File: src/rtl/load_store_unit_if.sv
// CPU-side request/response handshake plus the data-memory bus of the load/store unit.
// slave is the unit's view; master is the pipeline/memory environment's view.
interface load_store_unit_if #(parameter int WORD_SIZE = 32);
    logic                 req_valid;
    logic                 req_ready;
    logic                 req_write;
    logic [2:0]           req_funct3;
    logic [WORD_SIZE-1:0] req_addr;
    logic [WORD_SIZE-1:0] req_wdata;
    logic                 resp_valid;
    logic                 resp_ready;
    logic [WORD_SIZE-1:0] resp_rdata;
    logic                 resp_error;
    logic                 mem_write_en;
    logic [WORD_SIZE-1:0] mem_addr;
    logic [WORD_SIZE-1:0] mem_write_data;
    logic [WORD_SIZE-1:0] mem_rdata;

    modport slave (
        input  req_valid, req_write, req_funct3, req_addr, req_wdata, resp_ready, mem_rdata,
        output req_ready, resp_valid, resp_rdata, resp_error, mem_write_en, mem_addr, mem_write_data
    );

    modport master (
        output req_valid, req_write, req_funct3, req_addr, req_wdata, resp_ready, mem_rdata,
        input  req_ready, resp_valid, resp_rdata, resp_error, mem_write_en, mem_addr, mem_write_data
    );
endinterface

File: src/rtl/load_store_unit.sv
// Single-outstanding RISC-V load/store unit in front of a word-write, byte-addressed memory.
// Sub-word stores are done as read-modify-write of the 4 bytes at the request address.
module load_store_unit #(
    parameter int WORD_SIZE = 32
) (
    input  logic              clk,
    input  logic              rst,
    load_store_unit_if.slave  bus
);
    localparam logic [2:0] IDLE  = 3'd0;
    localparam logic [2:0] LOAD  = 3'd1;
    localparam logic [2:0] READ  = 3'd2;
    localparam logic [2:0] WRITE = 3'd3;
    localparam logic [2:0] RESP  = 3'd4;

    logic [2:0]           state;
    logic                 lat_write;
    logic [2:0]           lat_funct3;
    logic [WORD_SIZE-1:0] lat_addr;
    logic [WORD_SIZE-1:0] lat_wdata;
    logic [WORD_SIZE-1:0] wr_data;
    logic [WORD_SIZE-1:0] rdata_q;
    logic                 error_q;
    logic [WORD_SIZE-1:0] load_ext;
    logic [WORD_SIZE-1:0] merged;
    logic                 req_err;

    function automatic logic bad_req(input logic w, input logic [2:0] f3, input logic [1:0] a);
        case (f3)
            3'b000:  bad_req = 1'b0;
            3'b001:  bad_req = a[0];
            3'b010:  bad_req = (a != 2'b00);
            3'b100:  bad_req = w;
            3'b101:  bad_req = w | a[0];
            default: bad_req = 1'b1;
        endcase
    endfunction

    assign req_err = bad_req(bus.req_write, bus.req_funct3, bus.req_addr[1:0]);

    always_comb begin
        load_ext = bus.mem_rdata;
        case (lat_funct3)
            3'b000:  load_ext = {{(WORD_SIZE-8){bus.mem_rdata[7]}},   bus.mem_rdata[7:0]};
            3'b001:  load_ext = {{(WORD_SIZE-16){bus.mem_rdata[15]}}, bus.mem_rdata[15:0]};
            3'b100:  load_ext = {{(WORD_SIZE-8){1'b0}},  bus.mem_rdata[7:0]};
            3'b101:  load_ext = {{(WORD_SIZE-16){1'b0}}, bus.mem_rdata[15:0]};
            default: load_ext = bus.mem_rdata;
        endcase
    end

    // funct3[0] separates SH from SB; anything else never reaches READ
    assign merged = lat_funct3[0] ? {bus.mem_rdata[WORD_SIZE-1:16], lat_wdata[15:0]}
                                  : {bus.mem_rdata[WORD_SIZE-1:8],  lat_wdata[7:0]};

    always_ff @(posedge clk or posedge rst) begin
        if (rst) begin
            state      <= IDLE;
            lat_write  <= 1'b0;
            lat_funct3 <= 3'b000;
            lat_addr   <= '0;
            lat_wdata  <= '0;
            wr_data    <= '0;
            rdata_q    <= '0;
            error_q    <= 1'b0;
        end else begin
            case (state)
                IDLE: if (bus.req_valid) begin
                    lat_write  <= bus.req_write;
                    lat_funct3 <= bus.req_funct3;
                    lat_addr   <= bus.req_addr;
                    lat_wdata  <= bus.req_wdata;
                    rdata_q    <= '0;
                    error_q    <= req_err;
                    if (req_err)                      state <= RESP;
                    else if (!bus.req_write)          state <= LOAD;
                    else if (bus.req_funct3 == 3'b010) begin
                        wr_data <= bus.req_wdata;
                        state   <= WRITE;
                    end else                          state <= READ;
                end
                LOAD: begin
                    rdata_q <= load_ext;
                    state   <= RESP;
                end
                READ: begin
                    wr_data <= merged;
                    state   <= WRITE;
                end
                WRITE: state <= RESP;
                RESP:  if (bus.resp_ready) state <= IDLE;
                default: state <= IDLE;
            endcase
        end
    end

    // write enable decodes straight from state so reset kills it without waiting for an edge
    assign bus.mem_write_en   = (state == WRITE) && lat_write;
    assign bus.mem_addr       = lat_addr;
    assign bus.mem_write_data = wr_data;
    assign bus.req_ready      = (state == IDLE);
    assign bus.resp_valid     = (state == RESP);
    assign bus.resp_rdata     = rdata_q;
    assign bus.resp_error     = error_q;
endmodule

File: src/flat_wrapper.sv
// flat-port wrapper written by rule: the top's interface ports become plain ports
module load_store_unit_flat 
#(
    parameter int WORD_SIZE = 32
)
  (clk, rst, bus_req_valid, bus_req_write, bus_req_funct3, bus_req_addr, bus_req_wdata, bus_resp_ready, bus_mem_rdata, bus_req_ready, bus_resp_valid, bus_resp_rdata, bus_resp_error, bus_mem_write_en, bus_mem_addr, bus_mem_write_data);
  load_store_unit_if #(.WORD_SIZE(WORD_SIZE)) bus_i ();
  input  logic clk;
  input  logic rst;
  input wire logic [$bits(bus_i.req_valid)-1:0] bus_req_valid;
  input wire logic [$bits(bus_i.req_write)-1:0] bus_req_write;
  input wire logic [$bits(bus_i.req_funct3)-1:0] bus_req_funct3;
  input wire logic [$bits(bus_i.req_addr)-1:0] bus_req_addr;
  input wire logic [$bits(bus_i.req_wdata)-1:0] bus_req_wdata;
  input wire logic [$bits(bus_i.resp_ready)-1:0] bus_resp_ready;
  input wire logic [$bits(bus_i.mem_rdata)-1:0] bus_mem_rdata;
  output wire logic [$bits(bus_i.req_ready)-1:0] bus_req_ready;
  output wire logic [$bits(bus_i.resp_valid)-1:0] bus_resp_valid;
  output wire logic [$bits(bus_i.resp_rdata)-1:0] bus_resp_rdata;
  output wire logic [$bits(bus_i.resp_error)-1:0] bus_resp_error;
  output wire logic [$bits(bus_i.mem_write_en)-1:0] bus_mem_write_en;
  output wire logic [$bits(bus_i.mem_addr)-1:0] bus_mem_addr;
  output wire logic [$bits(bus_i.mem_write_data)-1:0] bus_mem_write_data;
  assign bus_i.req_valid = bus_req_valid;
  assign bus_i.req_write = bus_req_write;
  assign bus_i.req_funct3 = bus_req_funct3;
  assign bus_i.req_addr = bus_req_addr;
  assign bus_i.req_wdata = bus_req_wdata;
  assign bus_i.resp_ready = bus_resp_ready;
  assign bus_i.mem_rdata = bus_mem_rdata;
  assign bus_req_ready = bus_i.req_ready;
  assign bus_resp_valid = bus_i.resp_valid;
  assign bus_resp_rdata = bus_i.resp_rdata;
  assign bus_resp_error = bus_i.resp_error;
  assign bus_mem_write_en = bus_i.mem_write_en;
  assign bus_mem_addr = bus_i.mem_addr;
  assign bus_mem_write_data = bus_i.mem_write_data;
  load_store_unit #(.WORD_SIZE(WORD_SIZE)) u_core (.clk(clk), .rst(rst), .bus(bus_i));
endmodule
File: config.mk
export PLATFORM = asap7
export DESIGN_NAME = load_store_unit_flat
export DESIGN_NICKNAME = d
export VERILOG_FILES = /design/src/rtl/load_store_unit_if.sv /design/src/rtl/load_store_unit.sv /design/src/flat_wrapper.sv
export SDC_FILE = /design/constraint.sdc
export NUM_CORES = 1
export LEC_CHECK = 0
export BUFFER_PORTS_ARGS = -buffer_cell BUFx4_ASAP7_75t_R
export CORE_MARGIN = 1
export CORE_UTILIZATION = 52
export CORNER = TC
export CTS_CLUSTER_SIZE = 25
export DETAILED_ROUTE_END_ITERATION = 10
export PLACE_DENSITY = 0.77
export SLEW_MARGIN = 0
export SYNTH_ARGS = -nofsm -noshare
export SYNTH_HDL_FRONTEND = slang
export SYNTH_SLANG_ARGS = --single-unit
File: constraint.sdc
# times in ps, capacitances in fF
create_clock -name clk -period 490 [get_ports clk]
set_input_delay 98 -clock clk [delete_from_list [all_inputs] [get_ports clk]]
set_output_delay 98 -clock clk [all_outputs]
set_load 0.5 [all_outputs]
==> summary.md <==
| Metric | Value |
|---|---|
| Number of global-route vias before repair | 6889 |
| Die span in y | 15.4 µm |
| H-Tree Depth | 4 |
| Mapped Area | 92.7 µm² |
| Relative slew margins | 29.3% |
| Most frequent cells in the layout | BUFx4 (204), DFFASRHQNx1 (120), TIEHIx1 (120) |
| Worst EP arrival | 355 ps |
| Status | finished, final reports clean |
| Switch Pwr | 518 µW |
| Final min period | 453 ps |
| Final setup vio count | 0 |
| Sum of negative setup slack | 0 ps |
| Sw Share | 33.0% |
| Comb pwr share | 48.4% |
| Synth-to-Final Area Change | 33.3% |
| Startpoint types | register |
| Routed vias/inst | 6.95 |
| Setup Buffers After CTS | 0 |
| Clock Sinks | 120 |
| Crit path max-delay cell type | DFFASRHQNx1 |
| Synthesis-stage register bit count | 120 |
| Worst hold start | bus_mem_rdata[1] |
| Clock share of power | 20.2% |
| Antenna cells | 0 |
| Post-Syn Instances | 661 |
| CP required | 392 ps |
| Maximum vdd drop | 0.00397 V |
| Post-place setup slack | 86.7 ps |
| Post_cts resized | 0 |
| Unrepaired setup endpoints after global routing | no |
| DRC | 0 |
| Fin. max-slew vios | 0 |
| Seq/Total Area, Yosys | 49.1% |
| Clock transition at path regs | 15 ps |
| Synth warn | 1 |
| R2R Path End | u_core.lat_wdata[1] |
| CTS Root Cell | BUFx4 |
| CTS tree | done |
| Reg-to-reg slack, setup | 75 ps |
| R2r worst-path depth | 5 |
| Syn_area_per_cell | 0.140 µm² |
| Worst Skew | 5.03 ps |
| Layout filler cell count | 930 |
| Leakage | 0.0948 µW |
| Bufs on Longest Clock Path | 2 |
| Largest net degree at the start of global routing | 64 |
| Post-Route WL | 2240 µm |
| Rows | 49 |
| P per Cell Area | 12700 mW/mm² |
| Initial Util | 52.8% |
| Via Count | 7423 |
| Max-Cap Viols | 0 |
| Die width | 15.4 µm |
| Final Cycle Share | 92.5% |
| Power share of the sequential group | 31.4% |
| CP Capture Type | output port |
| CORE AREA | 176 µm² |
| Critical Path Fanout Max | 21 |
| Gr ovfl total | 0 |
| Cell chain of the critical path | NAND3x2 -> INVx2 -> BUFx4 |
| Final Hold Fails | 0 |
| Hold Path Sink | u_core.bus.resp_rdata[1] |
| Unique masters post-synth | 25 |
| Final worst slack | 37.0 ps |
| Crit path kind | register to output port |
| Hpwl dp | 1660 µm |
| Max frequency | 2210 MHz |
| Share of layout cells above drive strength 1 | 37.3% |
| Final hold slack | 42.2 ps |
| CTS Hold Bufs | 0 |
| # IOs | 204 |
| Die area | 236 µm² |
| Most common cell after layout, fill and taps aside | BUFx4 |
| Nets@finish | 1061 |
| Hold depth | 2 |
| Initial drt markers | 230 |
| Gpl congestion | 0.609 |
| Drt first pass iters | 5 |
| Port Buffers | 203 |
| Total CTS buffers | 17 |
| Slew at the pin with the worst max-slew slack | 226 ps |
| Cell Count, Final, Fillers Out | 1068 |
| Hold Crit Class | input port to register |
| Global-route wire length before repair | 3470 µm |
| Async SR Flop Fraction | 100% |
| Crit Reg-Reg Startpoint | u_core.state[1] |
| Top_reg_cell synth | DFFASRHQNx1 |
| Worst path max stage delay | 122 ps |
| Clock Latency Late Sink | 82 ps |
| Internal power | 1050 µW |
| Global Route Usage Sum | 11.6% |
| Drt wl/cell | 2.10 µm |
| Detail Route Antenna Nets | 0 |
| Post-Place Cells | 1036 |
==> sequential cells by signal, indices dropped and copies added (netlist names) <==
signal                     cells
u_core.lat_wdata              16
u_core.lat_funct3              3
u_core.bus.mem_addr           32
u_core.lat_write               1
u_core.bus.resp_rdata         32
u_core.bus.resp_error          1
u_core.bus.mem_write_data     32
u_core.state                   3
==> metal layers <==
metal / vias up / global-route usage (%) / routed length [µm]
M2: 3977 / 25.2 / 754
M5: 0 / 3.72 / 110
M7: - / 0 / 0
M6: 0 / 0 / 0
M3: 608 / 23.0 / 1070
M4: 111 / 5.32 / 305
M1: 2727 / - / -
==> critical path: cells and delay by family, from the launching register on <==
| kind | cells | cell delay [ps] |
|---|---|---|
| and+or+nand+nor | 1 | 61 |
| DFF | 1 | 122 |
| buffers and inverters | 2 | 87 |
==> area by class of cell <==
class                   count  area [µm²]  share of cell area [%]
clock buffers              24        4.51                    3.64
clock inverters             8       0.700                   0.566
inverters                 117        5.16                    4.18
multi-input cells         368        37.9                    30.7
flip-flops and latches    120        45.5                    36.8
well taps                  98        2.86                    2.31
tie cells                 120        5.25                    4.25
repair buffers            213        21.7                    17.6
==> cells by family (layout without fill, tap and decap cells) <==
| kind of cell | after synthesis | in the layout | synth area share, % |
|---|---|---|---|
| flip-flops | 120 | 120 | 49.1 |
| buffers and inverters | 172 | 362 | 9.97 |
| AND/OR/NAND/NOR | 111 | 111 | 11.0 |
| AO/OA/AOI/OAI | 257 | 257 | 29.9 |
| other | 1 | 120 | 0.0472 |
==> metrics by stage <==
stage,power (µW),utilization (%),cell area [µm²]
2_1_floorplan,1050,-,97.9
3_3_place_gp,1240,67.4,118
3_5_place_dp,1260,67.4,118
4_1_cts,1580,70.3,124
5_1_grt,1620,70.3,124
6_report,1570,70.3,124
==> power by group through the flow <==
stage	clock [µW]	sequential, µW	combinational, µW
after detailed placement	0	499	759
final	317	494	760
after floorplan	0	478	568
after CTS	320	494	762
after global routing	329	499	796
after global placement	0	497	747
==> cells in the mapped netlist (all sizes together), types with 2 or more instances <==
master,n,area (µm²)
DFFASRHQN,120,45.5
INV,117,5.12
OA21,71,7.25
AO21,70,6.12
BUF,55,4.13
AO22,48,6.30
AND2,43,3.76
AO32,32,3.73
OR3,26,2.27
AOI21,16,1.87
OAI21,16,1.87
NAND2,14,1.22
OR4,11,1.12
NOR2,8,0.700
AND3,5,0.437
AO221,2,0.292
==> how the worst max path moves through the flow <==
stage                         start                       to  slack (ps)  depth (start not counted)
finish              u_core.state[1]            bus_req_ready          37                          3
global route        u_core.state[1]            bus_req_ready          21                          3
CTS                 u_core.state[1]            bus_req_ready          36                          3
detailed placement  u_core.state[1]  u_core.bus.mem_addr[26]          87                          5
global placement    u_core.state[1]  u_core.bus.mem_addr[28]          93                          5
floorplan                       rst   u_core.bus.mem_addr[0]          70                          1
Note: power is estimated with default switching activity, not from simulation.
